--- src/rtl/sobel_pkg.sv ---
// Shared types and default geometry for the Sobel window scheduler and its
// address helper.
package sobel_pkg;
  localparam int IMG_W_DEF  = 32;
  localparam int IMG_H_DEF  = 32;
  localparam int ADDR_W_DEF = 10;
  localparam int PIX_W_DEF  = 4;
  localparam int TAPS       = 9;

  typedef enum logic [2:0] {
    ST_IDLE    = 3'd0,
    ST_FETCH   = 3'd1,
    ST_DRAIN   = 3'd2,
    ST_PRESENT = 3'd3,
    ST_DONE    = 3'd4
  } state_t;
endpackage

--- src/rtl/sobel_win_addr.sv ---
// Maps a centre pixel (row, col) and a window tap k (0..8, row-major) to a
// frame-memory address, and flags centres lying on the frame edge.
module sobel_win_addr #(
  parameter int IMG_W  = 32,
  parameter int IMG_H  = 32,
  parameter int ADDR_W = 10,
  parameter int RW     = 5,
  parameter int CW     = 5
) (
  input  logic [RW-1:0]     row,
  input  logic [CW-1:0]     col,
  input  logic [3:0]        k,
  output logic [ADDR_W-1:0] addr,
  output logic              border
);
  logic [1:0]        dr;
  logic [1:0]        dc;
  logic [ADDR_W-1:0] r_tap;
  logic [ADDR_W-1:0] c_tap;

  always_comb begin
    dr = 2'd0;
    dc = 2'd0;
    case (k)
      4'd1: dc = 2'd1;
      4'd2: dc = 2'd2;
      4'd3: dr = 2'd1;
      4'd4: begin dr = 2'd1; dc = 2'd1; end
      4'd5: begin dr = 2'd1; dc = 2'd2; end
      4'd6: dr = 2'd2;
      4'd7: begin dr = 2'd2; dc = 2'd1; end
      4'd8: begin dr = 2'd2; dc = 2'd2; end
      default: ;
    endcase
    // Offsets are -1..+1 around the centre; border centres may wrap, but
    // no read is ever issued for them.
    r_tap  = ADDR_W'(row) + ADDR_W'(dr) - ADDR_W'(1);
    c_tap  = ADDR_W'(col) + ADDR_W'(dc) - ADDR_W'(1);
    addr   = r_tap * ADDR_W'(IMG_W) + c_tap;
    border = (row == '0) || (row == RW'(IMG_H - 1)) ||
             (col == '0) || (col == CW'(IMG_W - 1));
  end
endmodule

--- src/rtl/sobel_win_sched.sv ---
// Walks the frame in raster order, fetches each interior 3x3 neighbourhood
// from the grayscale memory and presents it to the Sobel datapath.
//
// state   | meaning
// IDLE    | waiting for start
// FETCH   | issuing tap k read, capturing tap k-1
// DRAIN   | capturing tap 8, no read
// PRESENT | window valid, waiting for win_ready
// DONE    | one-cycle done pulse
module sobel_win_sched
  import sobel_pkg::*;
#(
  parameter int IMG_W  = IMG_W_DEF,
  parameter int IMG_H  = IMG_H_DEF,
  parameter int ADDR_W = ADDR_W_DEF,
  parameter int PIX_W  = PIX_W_DEF
) (
  input  logic                    clk,
  input  logic                    rst,
  input  logic                    start,
  output logic                    gray_rd_en,
  output logic [ADDR_W-1:0]       gray_rd_addr,
  input  logic [PIX_W-1:0]        gray_rd_data,
  output logic                    win_valid,
  input  logic                    win_ready,
  output logic [TAPS*PIX_W-1:0]   win_data,
  output logic [ADDR_W-1:0]       win_addr,
  output logic                    win_border,
  output logic                    busy,
  output logic                    done
);
  localparam int RW = (IMG_H > 1) ? $clog2(IMG_H) : 1;
  localparam int CW = (IMG_W > 1) ? $clog2(IMG_W) : 1;

  state_t                     state;
  logic [RW-1:0]              row, nxt_row, a_row;
  logic [CW-1:0]              col, nxt_col, a_col;
  logic [3:0]                 k, a_k;
  logic [TAPS-1:0][PIX_W-1:0] win;
  logic                       last_col, last_pix;
  logic [ADDR_W-1:0]          tap_addr, ctr_addr;
  logic                       a_border;

  // a_row/a_col always name the pixel whose window comes next, so the
  // registered read address and border flag are ready on the same edge.
  always_comb begin
    last_col = (col == CW'(IMG_W - 1));
    last_pix = last_col && (row == RW'(IMG_H - 1));
    nxt_col  = last_col ? '0 : col + CW'(1);
    nxt_row  = last_col ? row + RW'(1) : row;
    a_row    = row;
    a_col    = col;
    a_k      = 4'd0;
    case (state)
      ST_IDLE:    begin a_row = '0; a_col = '0; end
      ST_FETCH:   a_k = k + 4'd1;
      ST_PRESENT: begin a_row = nxt_row; a_col = nxt_col; end
      default: ;
    endcase
    ctr_addr = ADDR_W'(a_row) * ADDR_W'(IMG_W) + ADDR_W'(a_col);
  end

  sobel_win_addr #(
    .IMG_W (IMG_W),
    .IMG_H (IMG_H),
    .ADDR_W(ADDR_W),
    .RW    (RW),
    .CW    (CW)
  ) u_addr (
    .row   (a_row),
    .col   (a_col),
    .k     (a_k),
    .addr  (tap_addr),
    .border(a_border)
  );

  assign win_data = win;

  always_ff @(posedge clk or negedge rst) begin
    if (!rst) begin
      state        <= ST_IDLE;
      row          <= '0;
      col          <= '0;
      k            <= '0;
      win          <= '0;
      gray_rd_en   <= 1'b0;
      gray_rd_addr <= '0;
      win_valid    <= 1'b0;
      win_addr     <= '0;
      win_border   <= 1'b0;
      busy         <= 1'b0;
      done         <= 1'b0;
    end else begin
      done <= 1'b0;
      case (state)
        ST_IDLE: begin
          if (start) begin
            row  <= '0;
            col  <= '0;
            k    <= '0;
            busy <= 1'b1;
            if (a_border) begin
              state      <= ST_PRESENT;
              win_valid  <= 1'b1;
              win_border <= 1'b1;
              win_addr   <= ctr_addr;
              win        <= '0;
            end else begin
              state        <= ST_FETCH;
              gray_rd_en   <= 1'b1;
              gray_rd_addr <= tap_addr;
            end
          end
        end
        ST_FETCH: begin
          if (k != 4'd0) win[k - 4'd1] <= gray_rd_data;
          if (k == 4'd8) begin
            state      <= ST_DRAIN;
            gray_rd_en <= 1'b0;
          end else begin
            k            <= k + 4'd1;
            gray_rd_addr <= tap_addr;
          end
        end
        ST_DRAIN: begin
          win[8]     <= gray_rd_data;
          state      <= ST_PRESENT;
          win_valid  <= 1'b1;
          win_border <= 1'b0;
          win_addr   <= ctr_addr;
        end
        ST_PRESENT: begin
          if (win_ready) begin
            row <= nxt_row;
            col <= nxt_col;
            if (last_pix) begin
              state      <= ST_DONE;
              win_valid  <= 1'b0;
              win_border <= 1'b0;
              done       <= 1'b1;
            end else if (a_border) begin
              win_addr   <= ctr_addr;
              win_border <= 1'b1;
              win        <= '0;
            end else begin
              state        <= ST_FETCH;
              win_valid    <= 1'b0;
              win_border   <= 1'b0;
              k            <= '0;
              gray_rd_en   <= 1'b1;
              gray_rd_addr <= tap_addr;
            end
          end
        end
        ST_DONE: begin
          state <= ST_IDLE;
          busy  <= 1'b0;
        end
        default: state <= ST_IDLE;
      endcase
    end
  end
endmodule

--- config.mk ---
export PLATFORM = asap7
export DESIGN_NAME = sobel_win_sched
export DESIGN_NICKNAME = d
export VERILOG_FILES = /design/src/rtl/sobel_pkg.sv /design/src/rtl/sobel_win_addr.sv /design/src/rtl/sobel_win_sched.sv
export SDC_FILE = /design/constraint.sdc
export NUM_CORES = 1
export LEC_CHECK = 0
export BUFFER_PORTS_ARGS = -buffer_cell BUFx2_ASAP7_75t_R
export CAP_MARGIN = 20
export CORE_AREA = 1 1 12.3 12.5
export CORNER = WC
export CTS_CLUSTER_SIZE = 25
export DETAILED_ROUTE_END_ITERATION = 12
export DIE_AREA = 0 0 13.3 13.5
export GPL_TIMING_DRIVEN = 0
export HOLD_SLACK_MARGIN = 15.0
export PLACE_DENSITY = 0.82
export RECOVER_POWER = 100
export SYNTH_ARGS = -nofsm -noshare
export SYNTH_HDL_FRONTEND = slang
export SYNTH_SLANG_ARGS = --single-unit
--- constraint.sdc ---
# times in ps, capacitances in fF
create_clock -name clk -period 2380 [get_ports clk]
set_input_delay 476 -clock clk [delete_from_list [all_inputs] [get_ports clk]]
set_output_delay 476 -clock clk [all_outputs]
set_load 5 [all_outputs]
==> run summary, run 1 <==
Outcome - completed
Post-DP HPWL - 1160 um
# hold bufs at CTS - 0
Slew @ Worst Pin - 210 ps
M4 routed WL - 152 um
Share of post-route cells with drive strength above 1 - 31.1%
IO Pins - 69
Worst rel slew slack - 34.4%
Die ar. - 180 um^2
Startpoint types - flop
Period minus WS final - 898 ps
Post-synth top flop - DFFASRHQNx1
Hold Vio Cnt, Final - 0
Critical path endpoint category - flop
IO Port Bufs - 68
Syn_area_per_cell - 0.135 um^2
Reg power frac - 20.2%
Period utilization - 37.7%
Clk root buf - BUFx4
CTS Sinks - 78
1st-iter DRT viols - 172
Syn Inst Count - 556
M3 WL - 765 um
R2r setup slk - 1482 ps
First-pass GRT wire length - 2410 um
# rows - 42
Max VDD drop - 1.67 mV
Pins Over Slew Limit - 0
Post-synthesis register bit count - 78
Largest net degree at the start of global routing - 31
Die X - 13.3 um
Most common cell after layout, fill and taps aside - BUFx2
DRC violations left - 0
Final setup viols - 0
Worst Setup Slack, final - 1482 ps
Later-pin clock latency in the skew report - 94 ps
Register area share after synthesis - 39.5%
Die Y-Extent - 13.5 um
Core area - 127 um^2
H-tree lvl count - 3
Combinational share of power - 70.7%
Worst clock skew - 7.18 ps
Multi-input logic area - 37.9 um^2
Async set-reset flop share out of synthesis - 100%
Initial Util - 58.7%
Setup CP Type - reg -> reg
Nets - 724
HP Start - win_data[13]$_DFFE_PN0P_
Worst Path Arrival - 962 ps
DP Area - 86.2 um^2
Reg area - 29.6 um^2
Vias post-DR - 5580
Worst setup startpoint - state[1]$_DFFE_PN0P_
CTS tree - built
Mapped Area - 74.8 um^2
Synth unique cells - 36
RePlAce Congestion - 0.561
Required time of the worst setup path - 2444 ps
DR WL/cell - 1.84 um
Achievable frequency - 1110 MHz
RSZ-0062 raised after global routing - false
Total CTS buffers - 9
Max cap viols - 0
Area Growth Syn to Fin - 16.4%
Remaining Overflow, GRT - 0
Commonest non-fill, non-tap cells in the layout - 109 x BUFx2, 95 x INVx1, 78 x DFFASRHQNx1, 78 x TIEHIx1, 48 x NAND2x1
Leak - 871 nW
Setup Buffers After CTS - 0
Resized cells post-CTS - 0
Worst slack, placed - 1490 ps
Final instance area - 87.1 um^2
WL M2 - 513 um
Psw - 0.0000963 W
Via density - 6.96
Setup TNS - 0 ps
CP Max Fanout - 10
Internal power - 0.000105 W
Clock Tree Buf Depth - 2
GRT Total Usage - 10.2%
Post-route ant nets - 0
Worst reg2reg path startpoint - state[1]$_DFFE_PN0P_
Yosys warns - 1
Hold Path Class - reg -> reg
Number of global-route vias before repair - 5180
Switching share of total power - 47.5%
First drt pass iteration count - 4
Total Wirelength - 1480 um
Post-layout util - 68.4%
Final-layout fill cell count - 689
Clock power share - 9.1%
N_diodes - 0
Power per standard cell area - 2330 nW/um^2
Reg clk slew, reported paths - 39 ps
## cells in the mapped netlist (all sizes together), types with 4 or more instances
cell type / number / area [um^2]
OAI21: 7 / 0.816
NOR3: 7 / 1.12
AND3: 18 / 1.57
OR3: 19 / 1.66
AND4: 6 / 0.612
AO21: 30 / 2.62
OR2: 13 / 1.14
OA211: 8 / 0.933
AOI21: 8 / 0.933
BUF: 39 / 3.15
NAND3: 4 / 0.642
OA21: 32 / 3.27
AND2: 20 / 1.75
AO22: 14 / 1.84
XOR2: 4 / 0.642
NAND2: 48 / 4.20
OAI22: 23 / 3.35
AOI211: 5 / 0.875
AO32: 15 / 1.75
INV: 95 / 4.16
XNOR2: 13 / 2.08
NOR2: 24 / 2.10
OR5: 4 / 0.467
DFFASRHQN: 78 / 29.6
## metal layers
| layer | part of all wire [%] | vias to the layer above | track usage, % |
|---|---|---|---|
| M1 | - | 2108 | - |
| M2 | 35 | 3026 | 22.7 |
| M3 | 52 | 382 | 22.0 |
| M4 | 10 | 64 | 2.10 |
| M5 | 3.1 | 0 | 3.00 |
| M6 | 0 | 0 | 0 |
| M7 | 0 | - | 0 |
## power by group through the flow
stage	clock network (W)	logic (W)	registers (W)
after floorplan	0	0.000123	0.0000411
after global placement	0	0.000141	0.0000416
after detailed placement	0	0.000144	0.0000417
after CTS	0.0000188	0.000144	0.0000410
after global routing	0.0000197	0.000150	0.0000414
final	0.0000185	0.000143	0.0000409
## metrics by stage
stage,power (W),hold WS (ps),std cells
2_1_floorplan,0.000164,80.1,633
3_3_place_gp,0.000183,83.5,785
3_5_place_dp,0.000185,83.5,787
4_1_cts,0.000204,83.5,802
5_1_grt,0.000211,85.7,802
6_report,0.000203,82.4,802
## final cells by class
class | instances | share of cell area (%)
Inverter | 95 | 4.77
Multi-Input combinational cell | 343 | 43.5
Clock inverter | 4 | 0.435
Buffer | 39 | 3.35
Tap cell | 84 | 2.81
Sequential cell | 78 | 34.0
Tie cell | 78 | 3.92
Clock buffer | 11 | 1.37
Timing Repair Buffer | 70 | 5.86
## logic make-up (layout without fill, tap and decap cells)
group	count (synthesis)	count (layout)	synth area share, %
buf+inv	134	219	9.76
compound gates	155	155	25.2
flops	78	78	39.5
simple gates	169	169	21.3
other cells	1	78	0.0585
xor+xnor	17	17	3.64
fa+ha+maj	2	2	0.546
## state kept, by name, indices dropped and copies added (netlist names), 3 cells and up
register	count
win_addr	10
row	5
gray_rd_addr	10
win_data	36
col	5
state	3
k	4
## worst paths after layout
| kind | end | depth (start not counted) |
|---|---|---|
| setup / recovery | gray_rd_addr[9]$_DFFE_PN0P_ | 15 |
| hold / removal | win_data[13]$_DFFE_PN0P_ | 1 |
| setup reg to reg | gray_rd_addr[9]$_DFFE_PN0P_ | 15 |
| hold reg to reg | win_data[13]$_DFFE_PN0P_ | 1 |
| max in group asynchronous | win_data[10]$_DFFE_PN0P_ | 2 |
| min in group asynchronous | col[2]$_DFFE_PN0P_ | 1 |
## worst max-delay path: stages (launching register included)
cell	delay, ps
DFFASRHQNx1	106
BUFx2	65
NOR2x1	62
NAND2x1	89
OA22x2	63
BUFx2	42
FAx1	30
BUFx2	51
INVx1	30
OA31x2	58
AND4x1	53
AO21x1	34
AND5x1	73
AO211x2	43
OA211x2	37
BUFx2	26
Power figures use the tool's default switching activity.
==> inputs of run 2 (changes only) <==
--- a/config.mk
+++ b/config.mk
@@ -7,14 +7,14 @@
 export LEC_CHECK = 0
 export BUFFER_PORTS_ARGS = -buffer_cell BUFx2_ASAP7_75t_R
 export CAP_MARGIN = 20
-export CORE_AREA = 1 1 12.3 12.5
+export CORE_AREA = 1 1 12.4 12.6
 export CORNER = WC
 export CTS_CLUSTER_SIZE = 25
 export DETAILED_ROUTE_END_ITERATION = 12
-export DIE_AREA = 0 0 13.3 13.5
+export DIE_AREA = 0 0 13.4 13.6
 export GPL_TIMING_DRIVEN = 0
 export HOLD_SLACK_MARGIN = 15.0
-export PLACE_DENSITY = 0.82
+export PLACE_DENSITY = 0.81
 export RECOVER_POWER = 100
 export SYNTH_ARGS = -nofsm -noshare
 export SYNTH_HDL_FRONTEND = slang
==> constraint.sdc (replaced) <==
# times in ps, capacitances in fF
create_clock -name clk -period 937 [get_ports clk]
set_input_delay 187.4 -clock clk [delete_from_list [all_inputs] [get_ports clk]]
set_output_delay 187.4 -clock clk [all_outputs]
set_load 5 [all_outputs]
==> run summary, run 2 (synthesized netlist as in run 1, its figures left out) <==
First-pass GRT wire length - 2410 um (about the same)
Setup CP Type - reg -> reg
Final setup viols - 0 (unchanged)
Vias post-DR - 5489 (-1.6%)
Core area - 129 um^2 (+0.96%)
Nets - 725 (+0.14%)
IO Port Bufs - 68 (unchanged)
Hold Path Class - reg -> reg
Largest net degree at the start of global routing - 30 (-3.2%)
Setup Buffers After CTS - 0 (unchanged)
Clock power share - 9.9% (+0.8 points)
GRT Total Usage - 10.2% (-0.010 points)
Die Y-Extent - 13.6 um (+0.74%)
Post-route ant nets - 0 (unchanged)
Hold Vio Cnt, Final - 0 (unchanged)
M4 routed WL - 164 um (+7.9%)
Critical path endpoint category - flop
Period minus WS final - 903 ps (+4.91 ps)
Slew @ Worst Pin - 204 ps (-6.21 ps)
RSZ-0062 raised after global routing - false
Number of global-route vias before repair - 5076 (-2.0%)
Outcome - completed
Die ar. - 182 um^2 (+1.5%)
Combinational share of power - 70.1% (-0.6 points)
Clk root buf - BUFx4
# hold bufs at CTS - 0 (unchanged)
Worst Setup Slack, final - 34.3 ps (-1448 ps)
Die X - 13.4 um (+0.75%)
RePlAce Congestion - 0.556 (-0.89%)
Area Growth Syn to Fin - 16.8%
Remaining Overflow, GRT - 0 (unchanged)
DR WL/cell - 1.81 um (-1.7%)
Max cap viols - 0 (unchanged)
Max VDD drop - 1.75 mV (+4.8%)
Worst Path Arrival - 969 ps (+7 ps)
Clock Tree Buf Depth - 2 (unchanged)
Critical R2R Capture - gray_rd_addr[9]$_DFFE_PN0P_
Setup TNS - 0 ps (unchanged)
Startpoint types - flop
Internal power - 0.000270 W (+160%)
Worst slack, placed - 48.0 ps (-1442 ps)
Worst rel slew slack - 36.4% (+1.9 points)
Total Wirelength - 1460 um (-1.5%)
Psw - 0.000245 W (+150%)
IO Pins - 69 (unchanged)
Most common cell after layout, fill and taps aside - BUFx2
Switching share of total power - 47.5% (about the same)
Worst reg2reg path startpoint - state[1]$_DFFE_PN0P_
Required time of the worst setup path - 1003 ps (-1441 ps)
First drt pass iteration count - 4 (unchanged)
Resized cells post-CTS - 0 (unchanged)
CTS tree - built
# rows - 42 (unchanged)
Power per standard cell area - 5910 nW/um^2 (+150%)
Achievable frequency - 1110 MHz (-0.54%)
N_diodes - 0 (unchanged)
Crit path largest cell delay - 108 ps (+2 ps)
DRC violations left - 0 (unchanged)
Total CTS buffers - 9 (unchanged)
H-tree lvl count - 3 (unchanged)
1st-iter DRT viols - 200 (+16%)
Worst Reg2Reg Path Length in Cells - 15 (unchanged)
Reg power frac - 20.0% (-0.2 points)
Share of post-route cells with drive strength above 1 - 31.3% (+0.19 points)
Leak - 876 nW (+0.62%)
Initial Util - 58.2% (-0.56 points)
R2r setup slk - 34 ps (-1448 ps)
Worst setup startpoint - state[1]$_DFFE_PN0P_
CP dominant cell by count - BUFx2
Reg clk slew, reported paths - 39 ps (about the same)
Worst clock skew - 7.02 ps (-0.168 ps)
Worst path cell trace - BUFx2 -> NOR2x1 -> NAND2x1 -> OA22x2 -> BUFx2 -> FAx1 -> BUFx2 -> INVx1 -> OA31x2 -> AND4x1 -> AO21x1 -> AND5x1 -> AO211x2 -> OA211x2 -> BUFx2
WHS - 83.2 ps (+0.810 ps)
Final-layout fill cell count - 711 (+3.2%)
Commonest non-fill, non-tap cells in the layout - 109 x BUFx2, 95 x INVx1, 78 x DFFASRHQNx1, 78 x TIEHIx1, 48 x NAND2x1
WL M2 - 509 um (-0.78%)
CP endpoint - gray_rd_addr[9]$_DFFE_PN0P_
Via density - 6.83 (-1.9%)
Pins Over Slew Limit - 0 (unchanged)
Crit-path slowest cell - DFFASRHQNx1
Later-pin clock latency in the skew report - 96 ps (+2 ps)
Period utilization - 96.3% (+59 points)
M3 WL - 736 um (-3.8%)
Max reg flops - 36 (unchanged)
CTS Sinks - 78 (unchanged)
Post-DP HPWL - 1130 um (-2.3%)
CP Max Fanout - 10 (unchanged)
## run 2: cell types whose count changed in the layout (fill, tap and decap cells not counted), sizes merged
cell / delta
BUF: +1
INV: +1
## run 2: layer usage
metal / share of wire, % / up-vias / GRT usage [%]
M7: 0 / - / 0
M6: 0 / 0 / 0
M5: 3.0 / 0 / 3.03
M4: 11 / 53 / 2.66
M3: 51 / 361 / 20.8
M2: 35 / 2964 / 23.4
M1: - / 2111 / -
## run 2: layout make-up
type                    instances  area (um^2)  area share (%)
multi-input cells             343         37.9            43.4
tie cells                      78         3.41            3.91
clock buffers                  11         1.30            1.49
inverters                      95         4.16            4.76
plain buffers                  39         2.92            3.34
flip-flops and latches         78         29.6            33.8
clock inverters                 5        0.496           0.567
repair buffers                 71         5.18            5.92
well taps                      84         2.45            2.80
## run 2: how the worst min path moves through the flow
stage,cells after the start,from,end,slack (ps)
after global routing,1,win_data[13]$_DFFE_PN0P_,win_data[13]$_DFFE_PN0P_,86
final,1,win_data[13]$_DFFE_PN0P_,win_data[13]$_DFFE_PN0P_,83
after CTS,1,win_data[12]$_DFFE_PN0P_,win_data[12]$_DFFE_PN0P_,83
after detailed placement,1,win_data[7]$_DFFE_PN0P_,win_data[7]$_DFFE_PN0P_,84
after global placement,1,win_addr[8]$_DFFE_PN0P_,win_addr[8]$_DFFE_PN0P_,84
after floorplan,1,win_data[12]$_DFFE_PN0P_,win_data[12]$_DFFE_PN0P_,80
## run 2: stage by stage
| stage | std cells | utilization (%) | power, W | area, um^2 |
|---|---|---|---|---|
| after floorplan | 633 | - | 0.000415 | 78.2 |
| after global placement | 785 | 66.6 | 0.000463 | 85.6 |
| after detailed placement | 788 | 67.3 | 0.000469 | 86.5 |
| after CTS | 804 | 68.7 | 0.000520 | 88.3 |
| after global routing | 804 | 67.9 | 0.000539 | 87.4 |
| final | 804 | 67.9 | 0.000516 | 87.4 |
## run 2: worst max-delay path, delay by kind of cell (launching register included)
family,cells,cell delay [ps]
adders and majority gates,1,29
AOI/OAI and AO/OA,5,236
DFF,1,108
buffers and inverters,5,215
and+or+nand+nor,4,279
## run 2: power groups by stage
stage	registers [W]	clock network, W	logic (W)
3_5_place_dp	0.000106	0	0.000363
6_report	0.000103	0.0000509	0.000362
2_1_floorplan	0.000104	0	0.000311
3_3_place_gp	0.000105	0	0.000358
5_1_grt	0.000105	0.0000544	0.000380
4_1_cts	0.000104	0.0000519	0.000365
==> inputs of run 3 (changes only) <==
--- a/config.mk
+++ b/config.mk
@@ -9,12 +9,12 @@
 export CAP_MARGIN = 20
 export CORE_AREA = 1 1 12.4 12.6
 export CORNER = WC
-export CTS_CLUSTER_SIZE = 25
+export CTS_CLUSTER_SIZE = 12
 export DETAILED_ROUTE_END_ITERATION = 12
 export DIE_AREA = 0 0 13.4 13.6
 export GPL_TIMING_DRIVEN = 0
 export HOLD_SLACK_MARGIN = 15.0
-export PLACE_DENSITY = 0.81
+export PLACE_DENSITY = 0.84
 export RECOVER_POWER = 100
 export SYNTH_ARGS = -nofsm -noshare
 export SYNTH_HDL_FRONTEND = slang
==> constraint.sdc (replaced) <==
# times in ps, capacitances in fF
create_clock -name clk -period 920 [get_ports clk]
set_input_delay 184 -clock clk [delete_from_list [all_inputs] [get_ports clk]]
set_output_delay 184 -clock clk [all_outputs]
set_load 5 [all_outputs]
==> run summary, run 3 (synthesized netlist as in run 1, its figures left out) <==
First drt pass iteration count - 4 (unchanged)
Largest net degree at the start of global routing - 43 (+43%)
First-pass GRT wire length - 2440 um (+1.2%)
Outcome - completed
CTS tree - built
Total Wirelength - 1500 um (+3.0%)
Hold Path Class - reg -> reg
H-tree lvl count - 3 (unchanged)
Clock power share - 8.6% (-1.3 points)
Combinational share of power - 71.0% (+0.9 points)
Reg clk slew, reported paths - 36 ps (-3 ps)
IO Port Bufs - 68 (unchanged)
Most common cell after layout, fill and taps aside - BUFx2
DRC violations left - 0 (unchanged)
Worst Path Arrival - 952 ps (-17 ps)
Max cap viols - 0 (unchanged)
Core area - 129 um^2 (unchanged)
Pwr Total - 0.000520 W (+0.77%)
Clk root buf - BUFx4
Startpoint types - flop
Reg power frac - 20.3% (+0.3 points)
Clock Tree Buf Depth - 2 (unchanged)
RePlAce Congestion - 0.550 (-1.1%)
IO Pins - 69 (unchanged)
Die Y-Extent - 13.6 um (unchanged)
WL M2 - 507 um (-0.39%)
Final instance area - 87.0 um^2 (-0.43%)
CTS Sinks - 78 (unchanged)
Power per standard cell area - 5980 nW/um^2 (+1.2%)
Die X - 13.4 um (unchanged)
Achievable frequency - 1120 MHz (+1.5%)
# rows - 42 (unchanged)
Area Growth Syn to Fin - 16.3%
Worst reg2reg path startpoint - state[2]$_DFFE_PN0P_
Worst clock skew - 7.26 ps (+0.242 ps)
Period utilization - 96.6% (+0.29 points)
DP Area - 85.9 um^2 (-0.66%)
Critical R2R Capture - gray_rd_addr[9]$_DFFE_PN0P_
Final setup viols - 0 (unchanged)
Share of post-route cells with drive strength above 1 - 31.2% (-0.052 points)
WHS - 82.4 ps (-0.767 ps)
Pins Over Slew Limit - 0 (unchanged)
Psw - 0.000249 W (+1.7%)
M4 routed WL - 165 um (+0.61%)
M3 WL - 779 um (+5.8%)
Setup CP Type - reg -> reg
Total CTS buffers - 9 (unchanged)
Vias post-DR - 5577 (+1.6%)
Leak - 868 nW (-0.86%)
# hold bufs at CTS - 0 (unchanged)
Slew @ Worst Pin - 276 ps (+72.5 ps)
RSZ-0062 raised after global routing - false
GRT Total Usage - 10.3% (+0.11 points)
Critical path endpoint category - flop
DR WL/cell - 1.87 um (+3.3%)
Hold Vio Cnt, Final - 0 (unchanged)
HP Start - win_addr[8]$_DFFE_PN0P_
Worst rel slew slack - 13.7% (-23 points)
Internal power - 0.000270 W (about the same)
Commonest non-fill, non-tap cells in the layout - 108 x BUFx2, 95 x INVx1, 78 x DFFASRHQNx1, 78 x TIEHIx1, 47 x NAND2x1
Nets - 723 (-0.28%)
Initial Util - 58.2% (unchanged)
Die ar. - 182 um^2 (unchanged)
R2r setup slk - 31 ps (-3 ps)
Post-route ant nets - 0 (unchanged)
Later-pin clock latency in the skew report - 94 ps (-2 ps)
Post-DP HPWL - 1170 um (+3.5%)
Max reg flops - 36 (unchanged)
Worst Reg2Reg Path Length in Cells - 17 (+2)
Via density - 6.95 (+1.9%)
Period minus WS final - 889 ps (-13.7 ps)
Setup TNS - 0 ps (unchanged)
Hold Path Stages - 1 (unchanged)
N_diodes - 0 (unchanged)
Number of global-route vias before repair - 5198 (+2.4%)
1st-iter DRT viols - 135 (-33%)
Max VDD drop - 1.97 mV (+13%)
Remaining Overflow, GRT - 0 (unchanged)
Switching share of total power - 47.9% (+0.42 points)
Hold endpoint - win_addr[8]$_DFFE_PN0P_
Required time of the worst setup path - 983 ps (-20 ps)
CP Max Fanout - 10 (unchanged)
==> run 3: area by class of cell <==
| class | count | area (um^2) |
|---|---|---|
| buffer | 39 | 2.93 |
| clock buffer | 11 | 1.06 |
| clock inverter | 5 | 0.423 |
| fill | 668 | 41.6 |
| inverter | 95 | 4.16 |
| multi-input combinational | 343 | 38.0 |
| sequential | 78 | 29.6 |
| tap | 84 | 2.45 |
| tie | 78 | 3.41 |
| timing repair buffer | 69 | 5.03 |
==> run 3: repair_timing <==
item	CTS	global route
endpoints found under the hold margin	0	0
resized for setup	0	2
setup buffers	0	0
setup endpoints to repair	0	1
==> run 3: worst max-delay path by stage <==
stage	start	endpoint	slack, ps	cells past startpoint
detailed placement	state[1]$_DFFE_PN0P_	gray_rd_addr[9]$_DFFE_PN0P_	31	15
floorplan	state[2]$_DFFE_PN0P_	gray_rd_addr[9]$_DFFE_PN0P_	97	17
global placement	state[1]$_DFFE_PN0P_	gray_rd_addr[9]$_DFFE_PN0P_	39	15
finish	state[2]$_DFFE_PN0P_	gray_rd_addr[9]$_DFFE_PN0P_	31	17
CTS	state[1]$_DFFE_PN0P_	gray_rd_addr[9]$_DFFE_PN0P_	21	15
global route	state[2]$_DFFE_PN0P_	gray_rd_addr[9]$_DFFE_PN0P_	9	17
==> run 3: metal layers <==
metal / share of wire [%] / up-vias / global-route usage (%)
M1: - / 2107 / -
M2: 34 / 3011 / 22.7
M3: 52 / 406 / 21.9
M4: 11 / 53 / 2.37
M5: 3.2 / 0 / 3.26
M6: 0 / 0 / 0
M7: 0 / - / 0
==> run 3: through the flow <==
step / utilization, % / setup slack, ps / std cells
after floorplan: - / 97.0 / 633
after global placement: 66.6 / 39.0 / 785
after detailed placement: 66.8 / 31.1 / 786
after CTS: 68.0 / 21.2 / 802
after global routing: 67.6 / 9.26 / 802
final: 67.6 / 31.0 / 802
==> run 3: power groups by stage <==
| stage | Combinational (W) | Sequential [W] | Clock, W |
|---|---|---|---|
| global route | 0.000387 | 0.000107 | 0.0000483 |
| detailed placement | 0.000370 | 0.000108 | 0 |
| CTS | 0.000371 | 0.000106 | 0.0000458 |
| global placement | 0.000364 | 0.000107 | 0 |
| floorplan | 0.000316 | 0.000106 | 0 |
| finish | 0.000370 | 0.000106 | 0.0000449 |
==> run 3: critical path, cell delays in order (launching register included) <==
cell	delay [ps]
DFFASRHQNx1	89
BUFx2	55
INVx1	44
BUFx3	55
OR3x1	32
AO21x1	52
AOI211x1	55
INVx1	34
FAx1	31
BUFx2	52
INVx1	30
OA31x2	58
AND4x1	54
AO21x1	36
AND5x1	73
AO211x2	42
OA211x2	38
BUFx2	26
